`config.mk`:
```
export PLATFORM = ihp-sg13g2
export DESIGN_NAME = soil_moisture_classifier
export DESIGN_NICKNAME = d
export VERILOG_FILES = /design/src/rtl/soil_moisture_classifier_pkg.sv /design/src/rtl/soil_moisture_classifier_window_averager.sv /design/src/rtl/soil_moisture_classifier.sv
export SDC_FILE = /design/constraint.sdc
export NUM_CORES = 1
export LEC_CHECK = 0
export BUFFER_PORTS_ARGS = -buffer_cell sg13g2_buf_2
export CAP_MARGIN = 10
export CORE_MARGIN = 25
export CORE_UTILIZATION = 40
export DETAILED_ROUTE_END_ITERATION = 16
export GPL_TIMING_DRIVEN = 0
export SYNTH_ARGS = -nofsm -noshare
export SYNTH_HDL_FRONTEND = slang
export SYNTH_SLANG_ARGS = --single-unit
```
`constraint.sdc`:
```
create_clock -name clk -period 3.1 [get_ports clk]
set_input_delay 0.93 -clock clk [delete_from_list [all_inputs] [get_ports clk]]
set_output_delay 0.93 -clock clk [all_outputs]
set_load 0.01 [all_outputs]
```
`src/rtl/soil_moisture_classifier_pkg.sv`:
```
// Shared soil-condition class encoding and classifier FSM states.
// The pump controller imports the same class constants.
package soil_moisture_classifier_pkg;

  typedef logic [1:0] soil_class_t;

  localparam soil_class_t CLASS_DRY     = 2'b00;
  localparam soil_class_t CLASS_OPTIMAL = 2'b01;
  localparam soil_class_t CLASS_WET     = 2'b10;
  localparam soil_class_t CLASS_FAULT   = 2'b11;

  typedef enum logic [1:0] {
    ST_INIT    = 2'd0,
    ST_TRACK   = 2'd1,
    ST_CONFIRM = 2'd2
  } state_t;

endpackage

```
`src/rtl/soil_moisture_classifier_window_averager.sv`:
```
// Fixed-length window accumulator: presents the window mean, done strobe and
// rail flag combinationally in the cycle the final sample is accepted.
module soil_moisture_classifier_window_averager #(
  parameter int unsigned SAMPLE_W = 12,
  parameter int unsigned AVG_LOG2 = 2
) (
  input  logic                clk,
  input  logic                rst_n,
  input  logic                flush,
  input  logic                sample_valid,
  input  logic [SAMPLE_W-1:0] sample,
  output logic                done_c,
  output logic [SAMPLE_W-1:0] mean_c,
  output logic                rail_c
);

  localparam int unsigned ACC_W   = SAMPLE_W + AVG_LOG2;
  localparam int unsigned CNT_W   = (AVG_LOG2 > 0) ? AVG_LOG2 : 1;
  localparam int unsigned AVG_LEN = 2 ** AVG_LOG2;

  logic [ACC_W-1:0] acc;
  logic [ACC_W-1:0] sum_c;
  logic [CNT_W-1:0] cnt;
  logic             rail_acc;
  logic             last_c;
  logic             sample_rail_c;

  always_comb begin
    sum_c         = acc + ACC_W'(sample);
    last_c        = (cnt == CNT_W'(AVG_LEN - 1));
    done_c        = sample_valid & ~flush & last_c;
    mean_c        = SAMPLE_W'(sum_c >> AVG_LOG2);
    sample_rail_c = (sample == '0) | (sample == '1);
    rail_c        = rail_acc | sample_rail_c;
  end

  // Accumulator restarts on the cycle after the last sample; flush drops the partial window.
  always_ff @(posedge clk or negedge rst_n) begin
    if (!rst_n) begin
      acc      <= '0;
      cnt      <= '0;
      rail_acc <= 1'b0;
    end else if (flush) begin
      acc      <= '0;
      cnt      <= '0;
      rail_acc <= 1'b0;
    end else if (sample_valid) begin
      if (last_c) begin
        acc      <= '0;
        cnt      <= '0;
        rail_acc <= 1'b0;
      end else begin
        acc      <= sum_c;
        cnt      <= cnt + CNT_W'(1);
        rail_acc <= rail_c;
      end
    end
  end

endmodule

```
`src/rtl/soil_moisture_classifier.sv`:
```
// Soil moisture classifier: window-averaged ADC samples classified with hysteresis
// and N-window confirmation. Optional sensor rail fault: SOIL_SENSOR_FAULT_EN.
module soil_moisture_classifier
  import soil_moisture_classifier_pkg::*;
#(
  parameter int unsigned SAMPLE_W      = 12,
  parameter int unsigned AVG_LOG2      = 2,
  parameter int unsigned DRY_THR       = 1000,
  parameter int unsigned WET_THR       = 3000,
  parameter int unsigned HYST          = 100,
  parameter int unsigned CONFIRM_N     = 2,
  parameter int unsigned FAULT_WINDOWS = 2
) (
  input  logic                clk,
  input  logic                rst_n,
  input  logic                sample_valid,
  input  logic [SAMPLE_W-1:0] sample,
  input  logic                flush,
  output soil_class_t         soil_class,
  output logic                class_valid,
  output logic                class_changed,
  output logic [SAMPLE_W-1:0] window_mean,
  output logic                fault
);

  localparam int unsigned CW    = SAMPLE_W + 1;
  localparam int unsigned CNT_W = $clog2(CONFIRM_N + 1);

  localparam logic [CW-1:0] DRY_LO = CW'(DRY_THR - HYST);
  localparam logic [CW-1:0] DRY_HI = CW'(DRY_THR + HYST);
  localparam logic [CW-1:0] WET_LO = CW'(WET_THR - HYST);
  localparam logic [CW-1:0] WET_HI = CW'(WET_THR + HYST);
  localparam logic [CW-1:0] DRY_C  = CW'(DRY_THR);
  localparam logic [CW-1:0] WET_C  = CW'(WET_THR);

  logic                done_c;
  logic [SAMPLE_W-1:0] mean_c;
  logic                rail_c;

  soil_moisture_classifier_window_averager #(
    .SAMPLE_W (SAMPLE_W),
    .AVG_LOG2 (AVG_LOG2)
  ) u_avg (
    .clk          (clk),
    .rst_n        (rst_n),
    .flush        (flush),
    .sample_valid (sample_valid),
    .sample       (sample),
    .done_c       (done_c),
    .mean_c       (mean_c),
    .rail_c       (rail_c)
  );

  state_t              state, state_n;
  soil_class_t         cls_n, pending, pending_n, cand_c;
  logic [CNT_W-1:0]    cnt, cnt_n;
  logic                valid_n, changed_n, rail_hold;
  logic [SAMPLE_W-1:0] mean_n;
  logic [CW-1:0]       m_c;

`ifdef SOIL_SENSOR_FAULT_EN
  localparam int unsigned RAIL_W = $clog2(FAULT_WINDOWS + 1);
  logic              fault_q, fault_n;
  logic [RAIL_W-1:0] rail_cnt, rail_cnt_n;
  assign fault = fault_q;
`else
  logic unused_rail;
  assign unused_rail = rail_c | (FAULT_WINDOWS == 0);
  assign fault       = 1'b0;
`endif

  // Candidate class: plain thresholds in INIT, hysteresis around the committed class otherwise.
  always_comb begin
    m_c    = {1'b0, mean_c};
    cand_c = CLASS_OPTIMAL;
    if (state == ST_INIT) begin
      if (m_c < DRY_C)      cand_c = CLASS_DRY;
      else if (m_c > WET_C) cand_c = CLASS_WET;
    end else begin
      case (soil_class)
        CLASS_DRY: begin
          if (m_c >= DRY_HI) cand_c = (m_c > WET_HI) ? CLASS_WET : CLASS_OPTIMAL;
          else               cand_c = CLASS_DRY;
        end
        CLASS_WET: begin
          if (m_c <= WET_LO) cand_c = (m_c < DRY_LO) ? CLASS_DRY : CLASS_OPTIMAL;
          else               cand_c = CLASS_WET;
        end
        default: begin
          if (m_c < DRY_LO)      cand_c = CLASS_DRY;
          else if (m_c > WET_HI) cand_c = CLASS_WET;
        end
      endcase
    end
  end

  always_comb begin
    state_n   = state;
    cls_n     = soil_class;
    pending_n = pending;
    cnt_n     = cnt;
    valid_n   = 1'b0;
    changed_n = 1'b0;
    mean_n    = window_mean;
    rail_hold = 1'b0;
`ifdef SOIL_SENSOR_FAULT_EN
    fault_n    = fault_q;
    rail_cnt_n = rail_cnt;
`endif
    if (flush) begin
      state_n   = ST_INIT;
      cls_n     = CLASS_OPTIMAL;
      pending_n = CLASS_OPTIMAL;
      cnt_n     = '0;
`ifdef SOIL_SENSOR_FAULT_EN
      fault_n    = 1'b0;
      rail_cnt_n = '0;
`endif
    end else if (done_c) begin
      valid_n = 1'b1;
      mean_n  = mean_c;
`ifdef SOIL_SENSOR_FAULT_EN
      // Rail windows count up; reaching the limit forces FAULT and re-initialises.
      if (rail_c) begin
        if (rail_cnt != RAIL_W'(FAULT_WINDOWS)) rail_cnt_n = rail_cnt + RAIL_W'(1);
        if (fault_q) begin
          rail_hold = 1'b1;
        end else if (rail_cnt_n == RAIL_W'(FAULT_WINDOWS)) begin
          rail_hold = 1'b1;
          fault_n   = 1'b1;
          cls_n     = CLASS_FAULT;
          changed_n = 1'b1;
          state_n   = ST_INIT;
          cnt_n     = '0;
        end
      end else begin
        rail_cnt_n = '0;
        fault_n    = 1'b0;
      end
`endif
      if (!rail_hold) begin
        case (state)
          ST_INIT: begin
            cls_n     = cand_c;
            changed_n = (cand_c != soil_class);
            cnt_n     = '0;
            state_n   = ST_TRACK;
          end
          ST_TRACK: begin
            if (cand_c != soil_class) begin
              pending_n = cand_c;
              if (CONFIRM_N == 1) begin
                cls_n     = cand_c;
                changed_n = 1'b1;
                cnt_n     = '0;
              end else begin
                cnt_n   = CNT_W'(1);
                state_n = ST_CONFIRM;
              end
            end
          end
          ST_CONFIRM: begin
            if (cand_c == soil_class) begin
              cnt_n   = '0;
              state_n = ST_TRACK;
            end else if (cand_c == pending) begin
              if (cnt + CNT_W'(1) == CNT_W'(CONFIRM_N)) begin
                cls_n     = cand_c;
                changed_n = 1'b1;
                cnt_n     = '0;
                state_n   = ST_TRACK;
              end else begin
                cnt_n = cnt + CNT_W'(1);
              end
            end else begin
              pending_n = cand_c;
              cnt_n     = CNT_W'(1);
            end
          end
          default: state_n = ST_INIT;
        endcase
      end
    end
  end

  always_ff @(posedge clk or negedge rst_n) begin
    if (!rst_n) begin
      state         <= ST_INIT;
      soil_class    <= CLASS_OPTIMAL;
      pending       <= CLASS_OPTIMAL;
      cnt           <= '0;
      class_valid   <= 1'b0;
      class_changed <= 1'b0;
      window_mean   <= '0;
    end else begin
      state         <= state_n;
      soil_class    <= cls_n;
      pending       <= pending_n;
      cnt           <= cnt_n;
      class_valid   <= valid_n;
      class_changed <= changed_n;
      window_mean   <= mean_n;
    end
  end

`ifdef SOIL_SENSOR_FAULT_EN
  always_ff @(posedge clk or negedge rst_n) begin
    if (!rst_n) begin
      fault_q  <= 1'b0;
      rail_cnt <= '0;
    end else begin
      fault_q  <= fault_n;
      rail_cnt <= rail_cnt_n;
    end
  end
`endif

endmodule

```
; ---- Word-level counts from Yosys, hierarchy flattened
; Index checks and enable logic that the tools add are counted.
[totals]
regBits = 38
input_bits = 16
[op_classes]
add_sub_neg = 3
n_lt_le_gt_ge = 6
n_eq_ne = 15
n_mux = 49
n_bitwise = 3
n_reduce_logical = 12
[ops]
columns = operator, n
row1 = 2-bit 2-to-1 mux, 32
row2 = 14-bit 2-to-1 mux, 3
row3 = "12-bit > comparator, second input constant", 2
row4 = "12-bit by 10-bit < comparator with 1-bit output, second input constant", 2
row5 = "3-bit != test, second input constant", 5
row6 = 14-bit by 12-bit adder with 14-bit output, 1
row7 = "12-bit by 11-bit >= comparator with 1-bit output, second input constant", 1
row8 = "12-bit <= comparator, second input constant", 1
row9 = 2-bit one-hot mux with 2 select lines, 3
row10 = 2-bit one-hot mux with 3 select lines, 2
row11 = 5-bit AND reduction, 2
row12 = "2-bit equality test, second input constant", 4
row13 = 1-bit 2-to-1 mux, 8
row14 = "4-bit != test, second input constant", 2
row15 = 3-bit nonzero test, 2
row16 = "2-bit by 1-bit adder with 2-bit output, second input constant", 2
row17 = 2-bit equality test, 2
row18 = 2-bit logical NOT, 2
row19 = 4-bit AND reduction, 1
row20 = 2-bit nonzero test, 2
row21 = 4-bit nonzero test, 1
row22 = 3-bit AND reduction, 1
row23 = 1-bit AND, 2
row24 = "2-bit by 1-bit equality test with 1-bit output, second input constant", 1
row25 = other kinds (4), 4

; ---- Depth between registers and ports, before layout
; Gate-level depths: netlist (run 1).
[depth]
ltp_word = 12
depth_mapped = 17
depth_no_buf = 13

; ---- Modules after synthesis
; From an unflattened synthesis (run 1), not the netlist that was laid out.
[unflattened]
cells_unflattened = 377
hier_area_um2 = 5283.2
[by_module_without_submodules]
columns = mod, n_inst, cells_per_inst, area_per_inst_um2, seq_area_each_um2
row1 = soil_moisture_classifier_window_averager, 1, 218, 2828.3, 832.8
row2 = soil_moisture_classifier, 1, 159, 2454.8, 1077.8

; ---- Worst setup path after synthesis (run 1)
; Ideal clock, no wire load.
[synth_timing]
path_kind = input to register
start = in sample[7]
end = reg soil_class[1]
setup_ps = 122
arrival_time_ps = 3135
t_required_ps = 2978
slack_ps = -157
path_stages = 15
path_buffers = 2
cell_sequence = buf_4 -> a21o_1 -> a21o_1 -> buf_2 -> a221oi_1 -> nand2_1 -> o21ai_1 -> xor2_1 -> nor4_1 -> a221oi_1 -> a221oi_1 -> xnor2_1 -> nand4_1 -> a221oi_1 -> mux2_1
[synth_via]
elab_chain_cells = 12
[synth_lines]
columns = item, line
row1 = start: declaration, soil_moisture_classifier.sv:17  ; input logic [SAMPLE_W-1:0] sample,
row2 = 14-bit by 12-bit adder with 14-bit output (*), soil_moisture_classifier_window_averager.sv:29  ; sum_c = acc + ACC_W'(sample);
row3 = 12-bit > comparator, "soil_moisture_classifier.sv:82, soil_moisture_classifier.sv:91"
row4 = 2-bit 2-to-1 mux, "soil_moisture_classifier.sv:82, soil_moisture_classifier.sv:91"
row5 = "2-bit 2-to-1 mux, on equally long branches", "soil_moisture_classifier.sv:90, soil_moisture_classifier.sv:82"
row6 = 2-bit one-hot mux with 2 select lines, soil_moisture_classifier.sv:80  ; case (soil_class)
row7 = 2-bit 2-to-1 mux (*), soil_moisture_classifier.sv:76  ; if (state == ST_INIT) begin
row8 = 2-bit 2-to-1 mux, soil_moisture_classifier.sv:167  ; if (cnt + CNT_W'(1) == CNT_W'(CONFIRM_N)) begin
row9 = 2-bit 2-to-1 mux, soil_moisture_classifier.sv:166  ; end else if (cand_c == pending) begin
row10 = 2-bit 2-to-1 mux, soil_moisture_classifier.sv:163  ; if (cand_c == soil_class) begin
row11 = 2-bit one-hot mux with 2 select lines, soil_moisture_classifier.sv:142  ; case (state)
row12 = 2-bit 2-to-1 mux, soil_moisture_classifier.sv:119  ; end else if (done_c) begin
row13 = 2-bit 2-to-1 mux, soil_moisture_classifier.sv:110  ; if (flush) begin
row14 = end signal: assignment, soil_moisture_classifier.sv:197  ; soil_class <= cls_n;
row15 = end: declaration, soil_moisture_classifier.sv:19  ; output soil_class_t soil_class,
; Every way passes the cells marked *; elsewhere a longest branch is shown, timed or not. The select of a mux whose other input is x is not followed.
; A chain may end at the register's enable or synchronous reset.

; ---- Worst setup path after layout (run 1)
[layout_timing]
start = in sample[0]
end = reg soil_class[1]
; Same word-level chain as after synthesis.

==> flow_summary_export.csv, run 1 <==
group,metric,value,unit
global_routing,grt_pass1_vias,3269,
clock_tree,cts_buffers,9,
placed_design,place_ws,-0.769,ns
drt,wl_metal3,5910,um
worst_setup_path,crit_path_frequent_cell,"a221oi_1",
floorplan,fp.dieH,171,um
clock_tree,clock_latency,0.23,ns
drt,drt_iter0_markers,260,
worst_setup_path,startpoint_type,"primary input",
floorplan,die-area,29200,um^2
placed_design,gp_congestion,0.498,
clock_tree,cts_tree,"built",
floorplan,die_w,171,um
timing,finClkSkew,0.00647,ns
worst_setup_path,arrival,3.32,ns
drt,wl_metal4,715,um
clock_tree,cts_max_path_buffers,2,
worst_setup_path,critPathMaxFanout,5,
run_status,violations,"negative setup slack",
timing,worstMarginPinSlew,0.288,ns
global_routing,grt_pass1_wl,20400,um
layout,final_nets,542,
clock_tree,clkTransAtPathRegs,0.04,ns
clock_tree,clock-root-buffer,"buf_4",
job,maxCapViolations,0,
layout,final_common_cell,"buf_1",
timing,setup_ws,-0.104,ns
worst_setup_path,slowest_stage,"a221oi_1",
placed_design,port_buffers,22,
drt,drt-wirelength-per-cell,24.8,um
layout,syn2layout_area_growth,18.7,%
timing,max_freq,312,MHz
timing,hold_violations,0,
layout,drive_gt1_share,16.7,%
layout,layoutNonFillerInstCount,526,
pwr,power,1.59,mW
floorplan,initial_utilization,41.6,%
global_routing,grt.overflow.total,0,
worst_setup_path,critPathCaptureType,"register",
synthesis,yosys_warnings,1,
global_routing,antenna_found_initial,0,
global_routing,grt_use_total,5.98,%
synthesis,ys.flop_type,"dfrbpq_1",
layout,fin_util,49.3,%
timing,slew_headroom,88.5,%
synthesis,synth_top_area_share,31.8,%
timing,whs,0.284,ns
worst_setup_path,cp.required,3.22,ns
placed_design,dpl.cell_count,461,
synthesis,synthTopCellsByArea,"dfrbpq_1 32%, o21ai_1 6.7%, nand2_1 6.5%, xnor2_1 5.5%, a21oi_1 4.0%",
layout,layout_common_cells,"78 x buf_1, 47 x nand2_1, 43 x o21ai_1",
floorplan,core,14100,um^2
drt,wl_metal2,6420,um
drt,drc_errors,0,
floorplan,io_pins,33,
synthesis,yosysTopAreaCell,"dfrbpq_1",
pwr,peakVddDrop,0.00350,V
worst_setup_path,crit_chain,"buf_16, nand3_1, a221oi_1, buf_4, buf_1, and2_1, o21ai_1, and4_1, buf_8, nor4_1, o21ai_1, a221oi_1, buf_1, a221oi_1, buf_2, xnor2_1, and2_2, a221oi_1, buf_2, mux2_1",
drt,drtAntennaViolNets,0,
synthesis,synth_area,5850,um^2
floorplan,rows,31,
drt,top_layer_used,"Metal4",
timing,finalSetupViolations,8,
synthesis,synth-seq-cells,38,
timing,drv_fanout,0,
timing,layout_worst_path_cycle_share,103,%
layout,fillers,879,
worst_setup_path,slowest_delay,0.19,ns
drt,avgViaCountPerCell,6.51,
floorplan,n_tap_cell,0,
synthesis,synth.distinct_cells,36,
pwr,power_density,229,nW/um^2
worst_setup_path,worstSetupPathType,"in -> reg",
drt,routed_wirelength,13000,um
synthesis,syn_inst,424,
synthesis,seq_area_frac_synth,31.8,%
min_path,min_path_type,"reg -> reg",
timing,rsz0062_at_grt,"yes",
layout,antennaDiodeCount,0,
run_status,outcome,"finished with violations",
placed_design,dpl.hpwl,9580,um
synthesis,syn_nets,440,
clock_tree,h-tree-depth,3,
global_routing,grt_max_degree,9,
timing,drv_slew,0,
timing,min_period,3.20,ns
drt,num_vias,3426,
clock_tree,cts_sinks,38,
synthesis,syn_avg_cell_area,13.8,um^2
drt,dr.pass1.iters,4,
pwr,p_leak,476,nW
state kept, by name (all words and copies together) (netlist names):
name and flops:
window_mean 12, soil_class 2, u_avg.cnt 2, u_avg.acc 14, cnt 2, class_changed 1, pending 2, class_valid 1
state 2
cell usage after synthesis (4+ instances only):
cell type / number
a22oi_1: 6
buf_4: 8
nand3_1: 20
and2_1: 12
buf_1: 16
mux2_1: 7
a21o_1: 9
and3_1: 8
xnor2_1: 22
buf_8: 6
xor2_1: 10
a221oi_1: 14
nor3_1: 13
nor2_2: 4
nand2_1: 52
o21ai_1: 43
a21oi_1: 26
nor2_1: 25
nor3_2: 4
buf_2: 7
or3_1: 7
dfrbpq_1: 38
nand4_1: 16
inv_1: 14
or2_1: 15
metrics by stage:
step	TNS [ns]	instance area (um^2)
floorplan	-0.243	5880
global placement	-4.39	6080
detailed placement	-4.98	6190
CTS	-0.223	6670
global route	-1.96	6940
finish	-0.444	6940
kinds of logic after synthesis:
group                     after synthesis  share of synthesized area, %
xor gates and xnor gates               32                          7.95
AOI/OAI and AO/OA                     101                          18.0
and+or+nand+nor                       193                          30.4
muxes                                   7                          2.17
other                                   1                         0.124
DFF                                    38                          31.8
buffers and inverters                  52                          9.56
critical path, delay by kind of cell:
family	cells	cell delay (ns)
AOI/OAI and AO/OA	6	0.74
and+or+nand+nor	5	0.65
xor gates and xnor gates	1	0.13
buffers and inverters	7	0.71
muxes	1	0.15
repair_timing:
item,4_1_cts,5_1_grt
hold buffers,0,0
gates resized for setup,17,17
setup endpoints to repair,9,9
setup buffers,33,31
pin swaps,24,37
layout make-up:
| class | instances | area, um^2 | share of cell area [%] |
|---|---|---|---|
| buffer | 36 | 521 | 7.51 |
| clock buffer | 9 | 131 | 1.88 |
| clock inverter | 2 | 10.9 | 0.157 |
| inverter | 14 | 76.2 | 1.10 |
| multi-input combinational | 333 | 3490 | 50.2 |
| sequential | 38 | 1860 | 26.8 |
| tie | 1 | 7.26 | 0.105 |
| timing repair buffer | 93 | 846 | 12.2 |
final timing paths:
kind / from / end / slack [ns] / cells after the start
min in group asynchronous: rst_n / state[1] / 0.87 / 1
hold / removal: window_mean[7] / window_mean[7] / 0.28 / 2
max in group asynchronous: rst_n / u_avg.acc[8] / 1.59 / 4
hold reg to reg: window_mean[7] / window_mean[7] / 0.28 / 2
setup / recovery: sample[0] / soil_class[1] / -0.10 / 20
setup reg to reg: u_avg.acc[6] / soil_class[1] / 0.21 / 18
per-layer routing:
layer | GRT usage, % | up-vias
Metal1 | - | 1713
Metal2 | 14.7 | 1577
Metal3 | 9.71 | 136
Metal4 | 0 | 0
Metal5 | 0 | -
power by group:
group,total (mW),switching [mW],internal [mW]
logic,0.595,0.325,0.270
registers,0.771,0.0247,0.746
clock network,0.222,0.113,0.108
No activity file was read; power rests on OpenSTA's default activity.
==> inputs of run 2 (changes only) <==
--- a/config.mk
+++ b/config.mk
@@ -7,6 +7,7 @@
 export LEC_CHECK = 0
 export BUFFER_PORTS_ARGS = -buffer_cell sg13g2_buf_2
 export CAP_MARGIN = 10
+export CORE_ASPECT_RATIO = 1.25
 export CORE_MARGIN = 25
 export CORE_UTILIZATION = 40
 export DETAILED_ROUTE_END_ITERATION = 16
==> flow_summary_export.csv, run 2 (synthesis results as in run 1) <==
group,metric,value,unit
run_status,violations,"negative setup slack",
global_routing,grt_max_degree,9,
floorplan,io_pins,33,
clock_tree,cts_max_path_buffers,2,
drt,wl_metal3,5240,um
pwr,peakVddDrop,0.00329,V
worst_setup_path,startpoint_type,"primary input",
timing,hold_violations,0,
worst_setup_path,reg2reg_slack,0.14,ns
drt,drc_errors,0,
global_routing,grt_pass1_vias,3415,
layout,largest_reg_flops,14,
clock_tree,clkTransAtPathRegs,0.04,ns
timing,drv_slew,0,
drt,num_vias,3534,
clock_tree,clock-root-buffer,"buf_4",
clock_tree,cts_buffers,9,
min_path,min_path_type,"reg -> reg",
timing,min_period,3.36,ns
global_routing,antenna_found_initial,0,
job,maxCapViolations,0,
worst_setup_path,reg2reg_depth,18,
layout,top_register,"u_avg.acc",
timing,max_freq,298,MHz
timing,drv_fanout,0,
pwr,p_leak,481,nW
drt,dr.pass1.iters,5,
timing,layout_worst_path_cycle_share,108,%
floorplan,initial_utilization,41.1,%
timing,finalSetupViolations,9,
floorplan,core,14200,um^2
timing,finClkSkew,0.00522,ns
drt,drt_iter0_markers,300,
layout,drive_gt1_share,17.7,%
worst_setup_path,worstSetupPathType,"in -> reg",
layout,final_nets,554,
run_status,outcome,"finished with violations",
timing,setup_ws,-0.255,ns
clock_tree,h-tree-depth,3,
placed_design,gp_congestion,0.476,
worst_setup_path,critPathMaxFanout,8,
placed_design,dpl.hpwl,9880,um
clock_tree,cts_tree,"built",
global_routing,grt_pass1_wl,21900,um
timing,slew_headroom,87.8,%
layout,antennaDiodeCount,0,
worst_setup_path,worstReg2RegEnd,"soil_class[0]",
worst_setup_path,cp.required,3.22,ns
min_path,holdCritStartpoint,"window_mean[3]",
drt,avgViaCountPerCell,6.57,
clock_tree,cts_hold_buf,0,
worst_setup_path,worstReg2RegStart,"u_avg.acc[6]",
drt,wl_metal4,1290,um
timing,finalSetupTns,-1.84,ns
worst_setup_path,critPathCaptureType,"register",
pwr,power_density,231,nW/um^2
drt,wl_metal2,7630,um
floorplan,die-area,29300,um^2
layout,syn2layout_area_growth,20.2,%
layout,layout_common_cells,"83 x buf_1, 48 x nand2_1, 43 x o21ai_1",
min_path,min_to,"window_mean[3]",
drt,routed_wirelength,14200,um
placed_design,place_ws,-0.833,ns
worst_setup_path,arrival,3.47,ns
placed_design,port_buffers,22,
floorplan,fp.dieH,185,um
layout,layout_top_registers,"u_avg.acc x14, window_mean x12",
drt,drtAntennaViolNets,0,
floorplan,die_w,158,um
floorplan,n_tap_cell,0,
global_routing,grt.overflow.total,0,
floorplan,rows,35,
global_routing,grt_use_total,6.61,%
layout,fin_util,49.4,%
layout,final_common_cell,"buf_1",
drt,drt-wirelength-per-cell,26.3,um
timing,worstMarginPinSlew,0.306,ns
layout,fillers,892,
clock_tree,clock_latency,0.23,ns
clock_tree,cts_sinks,38,
min_path,min_path_cells,2,
timing,rsz0062_at_grt,"yes",
run 2: cell count changes in the layout (fill, tap and decap cells not counted), sizes merged:
cell and change:
buf +12
run 2: worst max-delay path: stages:
cell and delay, ns:
buf_16 0.05, nand3_1 0.08, a221oi_1 0.17, buf_4 0.15
o21ai_1 0.08, buf_4 0.11, buf_16 0.08, nand4_1 0.04
and4_1 0.18, buf_8 0.10, and3_2 0.13, nand4_1 0.12
a221oi_1 0.24, a221oi_1 0.14, buf_2 0.12, buf_2 0.08
xnor2_1 0.11, and2_2 0.11, a221oi_1 0.15, buf_2 0.13
mux2_1 0.15
run 2: how the worst max path moves through the flow:
| stage | start | endpoint | slack, ns | cells after the start |
|---|---|---|---|---|
| floorplan | sample[2] | soil_class[1] | -0.12 | 17 |
| global placement | sample[9] | soil_class[0] | -0.72 | 14 |
| detailed placement | sample[0] | soil_class[1] | -0.83 | 17 |
| CTS | sample[2] | soil_class[1] | -0.06 | 20 |
| global route | sample[0] | soil_class[1] | -0.38 | 21 |
| finish | sample[0] | soil_class[0] | -0.26 | 21 |
run 2: routing by layer:
| metal | up-vias | part of all wire, % | GRT usage (%) |
|---|---|---|---|
| Metal1 | 1734 | - | - |
| Metal5 | - | 0.014 | 0 |
| Metal2 | 1632 | 54 | 17.8 |
| Metal3 | 166 | 37 | 8.84 |
| Metal4 | 2 | 9.1 | 0.933 |
run 2: per-stage QoR:
stage	total power, mW	hold slack, ns	area [um^2]	instances
after detailed placement	1.27	0.279	6190	461
after CTS	1.58	0.291	6850	522
after global routing	1.71	0.305	7030	538
after floorplan	1.13	0.258	5880	424
after global placement	1.26	0.269	6080	446
final	1.62	0.285	7030	538
run 2: final cells by class:
| type | instances | area (um^2) | area share, % |
|---|---|---|---|
| buffer | 36 | 506 | 7.20 |
| clock buffer | 9 | 131 | 1.86 |
| clock inverter | 2 | 10.9 | 0.155 |
| inverter | 14 | 76.2 | 1.08 |
| multi-input combinational | 333 | 3490 | 49.7 |
| sequential | 38 | 1860 | 26.5 |
| tie | 1 | 7.26 | 0.103 |
| timing repair buffer | 105 | 945 | 13.4 |
run 2: what timing repair did:
action,in CTS,in global routing
gates resized for setup,22,14
setup buffers,52,21
setup endpoints to repair,9,9
pin swaps,25,27
run 2: power by group:
group | internal, mW | total [mW] | switching (mW)
Clock | 0.108 | 0.230 | 0.121
Sequential | 0.745 | 0.770 | 0.0244
Combinational | 0.274 | 0.621 | 0.347
==> inputs of run 3 (changes only) <==
--- a/config.mk
+++ b/config.mk
@@ -7,11 +7,14 @@
 export LEC_CHECK = 0
 export BUFFER_PORTS_ARGS = -buffer_cell sg13g2_buf_2
 export CAP_MARGIN = 10
+export CELL_PAD_IN_SITES_DETAIL_PLACEMENT = 0
+export CELL_PAD_IN_SITES_GLOBAL_PLACEMENT = 2
 export CORE_ASPECT_RATIO = 1.25
 export CORE_MARGIN = 25
-export CORE_UTILIZATION = 40
+export CORE_UTILIZATION = 35
 export DETAILED_ROUTE_END_ITERATION = 16
 export GPL_TIMING_DRIVEN = 0
+export PLACE_DENSITY_LB_ADDON = 0.1
 export SYNTH_ARGS = -nofsm -noshare
 export SYNTH_HDL_FRONTEND = slang
 export SYNTH_SLANG_ARGS = --single-unit
==> flow_summary_export.csv, run 3 (synthesis results as in run 1) <==
group,metric,value,unit
layout,final_nets,558,
floorplan,fp.dieH,194,um
timing,finClkSkew,0.00454,ns
timing,drv_slew,0,
worst_setup_path,critPathMaxFanout,8,
timing,min_period,3.37,ns
pwr,peakVddDrop,0.00290,V
pwr,p_sw_share,29.1,%
run_status,outcome,"finished with violations",
drt,routed_wirelength,15100,um
timing,worstMarginPinSlew,0.266,ns
layout,top_register,"u_avg.acc",
timing,slew_headroom,89.4,%
worst_setup_path,arrival,3.42,ns
floorplan,n_tap_cell,0,
worst_setup_path,crit_chain,"buf_2, a21oi_2, a221oi_1, buf_4, o21ai_1, buf_4, buf_16, nand2_2, a221oi_1, and2_1, buf_8, nand4_1, a221oi_1, a221oi_1, buf_2, buf_2, buf_8, xnor2_1, and2_2, a221oi_1, buf_2, mux2_1",
layout,largest_reg_flops,14,
clock_tree,cts_sinks,38,
pwr,p_leak,582,nW
worst_setup_path,critPathCaptureType,"register",
layout,antennaDiodeCount,0,
global_routing,grt_pass1_vias,3495,
layout,drive_gt1_share,18.3,%
layout,layout_top_registers,"u_avg.acc x14, window_mean x12",
pwr,p_comb_share,36.5,%
clock_tree,cts_buffers,9,
layout,fillers,1060,
floorplan,die-area,32200,um^2
clock_tree,cts_max_path_buffers,2,
pwr,power_density,247,nW/um^2
floorplan,initial_utilization,36.4,%
pwr,intPower,1.26,mW
placed_design,dpl.hpwl,11200,um
timing,max_freq,297,MHz
timing,layout_worst_path_cycle_share,109,%
worst_setup_path,slowest_delay,0.23,ns
clock_tree,clock-root-buffer,"buf_8",
drt,avgViaCountPerCell,6.32,
drt,drt_iter0_markers,250,
layout,layout_common_cells,"84 x buf_1, 48 x nand2_1, 43 x o21ai_1",
layout,syn2layout_area_growth,23.1,%
timing,drv_fanout,0,
drt,num_vias,3426,
placed_design,port_buffers,22,
drt,dr.pass1.iters,4,
drt,drc_errors,0,
drt,drtAntennaViolNets,0,
layout,fin_util,44.8,%
drt,drt-wirelength-per-cell,27.9,um
timing,finalSetupViolations,9,
pwr,clkPwrFrac,20.1,%
worst_setup_path,slowest_stage,"a221oi_1",
timing,whs,0.281,ns
global_routing,grt.overflow.total,0,
global_routing,grt_pass1_wl,23900,um
timing,rsz0062_at_grt,"yes",
layout,postLayoutCellArea,7200,um^2
worst_setup_path,startpoint_type,"primary input",
floorplan,die_w,166,um
min_path,min_path_type,"reg -> reg",
clock_tree,h-tree-depth,3,
run_status,violations,"negative setup slack",
global_routing,grt_use_total,6.61,%
worst_setup_path,worstSetupPathType,"in -> reg",
placed_design,gp_congestion,0.459,
timing,hold_violations,0,
floorplan,io_pins,33,
timing,setup_ws,-0.265,ns
global_routing,grt_max_degree,9,
worst_setup_path,cp.required,3.16,ns
floorplan,core,16000,um^2
clock_tree,cts_hold_buf,0,
pwr,seq_power_share,43.4,%
clock_tree,cts_tree,"built",
floorplan,rows,37,
pwr,p_sw,517,uW
clock_tree,clkTransAtPathRegs,0.03,ns
clock_tree,clock_latency,0.18,ns
placed_design,dpl_cell_area,6190,um^2
job,maxCapViolations,0,
layout,final_common_cell,"buf_1",
worst_setup_path,crit_path_frequent_cell,"a221oi_1",
global_routing,antenna_found_initial,0,
==> run 3: cell count changes in the layout (fill, tap and decap cells not counted) <==
cell	before	now
buf_8	10	22
buf_4	15	6
buf_1	83	84
nor3_1	12	11
nor3_2	5	6
==> run 3: final timing paths <==
kind,slack [ns],end,start,cells past startpoint
worst max-delay path,-0.27,soil_class[1],sample[1],22
min in group asynchronous,1.09,u_avg.acc[8],rst_n,2
worst max register to register,0.10,soil_class[1],u_avg.acc[6],20
max in group asynchronous,1.49,u_avg.acc[13],rst_n,4
worst min register to register,0.28,cnt[1],cnt[1],2
worst min-delay path,0.28,cnt[1],cnt[1],2
==> run 3: through the flow <==
step / setup TNS (ns) / power (mW) / cells / setup slack, ns
2_1_floorplan: -0.243 / 1.13 / 424 / -0.122
3_3_place_gp: -6.19 / 1.28 / 446 / -0.907
3_5_place_dp: -6.09 / 1.28 / 462 / -0.906
4_1_cts: -0.410 / 1.74 / 531 / -0.124
5_1_grt: -3.08 / 1.88 / 542 / -0.432
6_report: -1.54 / 1.78 / 542 / -0.265
==> run 3: routing by layer <==
| metal | vias to the layer above | wire length, um | global-route usage, % | share of wire (%) |
|---|---|---|---|---|
| Metal2 | 1573 | 8610 | 18.1 | 57 |
| Metal4 | 0 | 801 | 0.557 | 5.3 |
| Metal5 | - | 0 | 0 | 0 |
| Metal1 | 1756 | - | - | - |
| Metal3 | 97 | 5730 | 8.71 | 38 |
==> run 3: critical path: cells and delay by family <==
kind,cells,cell delay (ns)
xor+xnor,1,0.11
simple gates,4,0.44
mux,1,0.15
compound gates,7,0.90
buf+inv,9,0.88
==> run 3: layout make-up <==
class / instances / area (um^2) / share of cell area [%]
multi-input combinational: 333 / 3500 / 48.6
inverter: 14 / 76.2 / 1.06
buffer: 37 / 544 / 7.56
clock buffer: 9 / 212 / 2.95
timing repair buffer: 108 / 985 / 13.7
tie: 1 / 7.26 / 0.101
clock inverter: 2 / 10.9 / 0.151
sequential: 38 / 1860 / 25.9
==> run 3: repair_timing <==
item / CTS / global route
setup endpoints to repair: 9 / 11
gates resized for setup: 22 / 16
pin swaps: 32 / 31
setup buffers: 60 / 20
endpoints found under the hold margin: 0 / 0
cloned: 0 / 0
==> run 3: power groups by stage <==
stage	clock network, mW	registers [mW]	logic, mW
floorplan	0	0.781	0.346
CTS	0.367	0.773	0.604
finish	0.358	0.773	0.649
global route	0.385	0.777	0.714
detailed placement	0	0.779	0.506
global placement	0	0.778	0.501
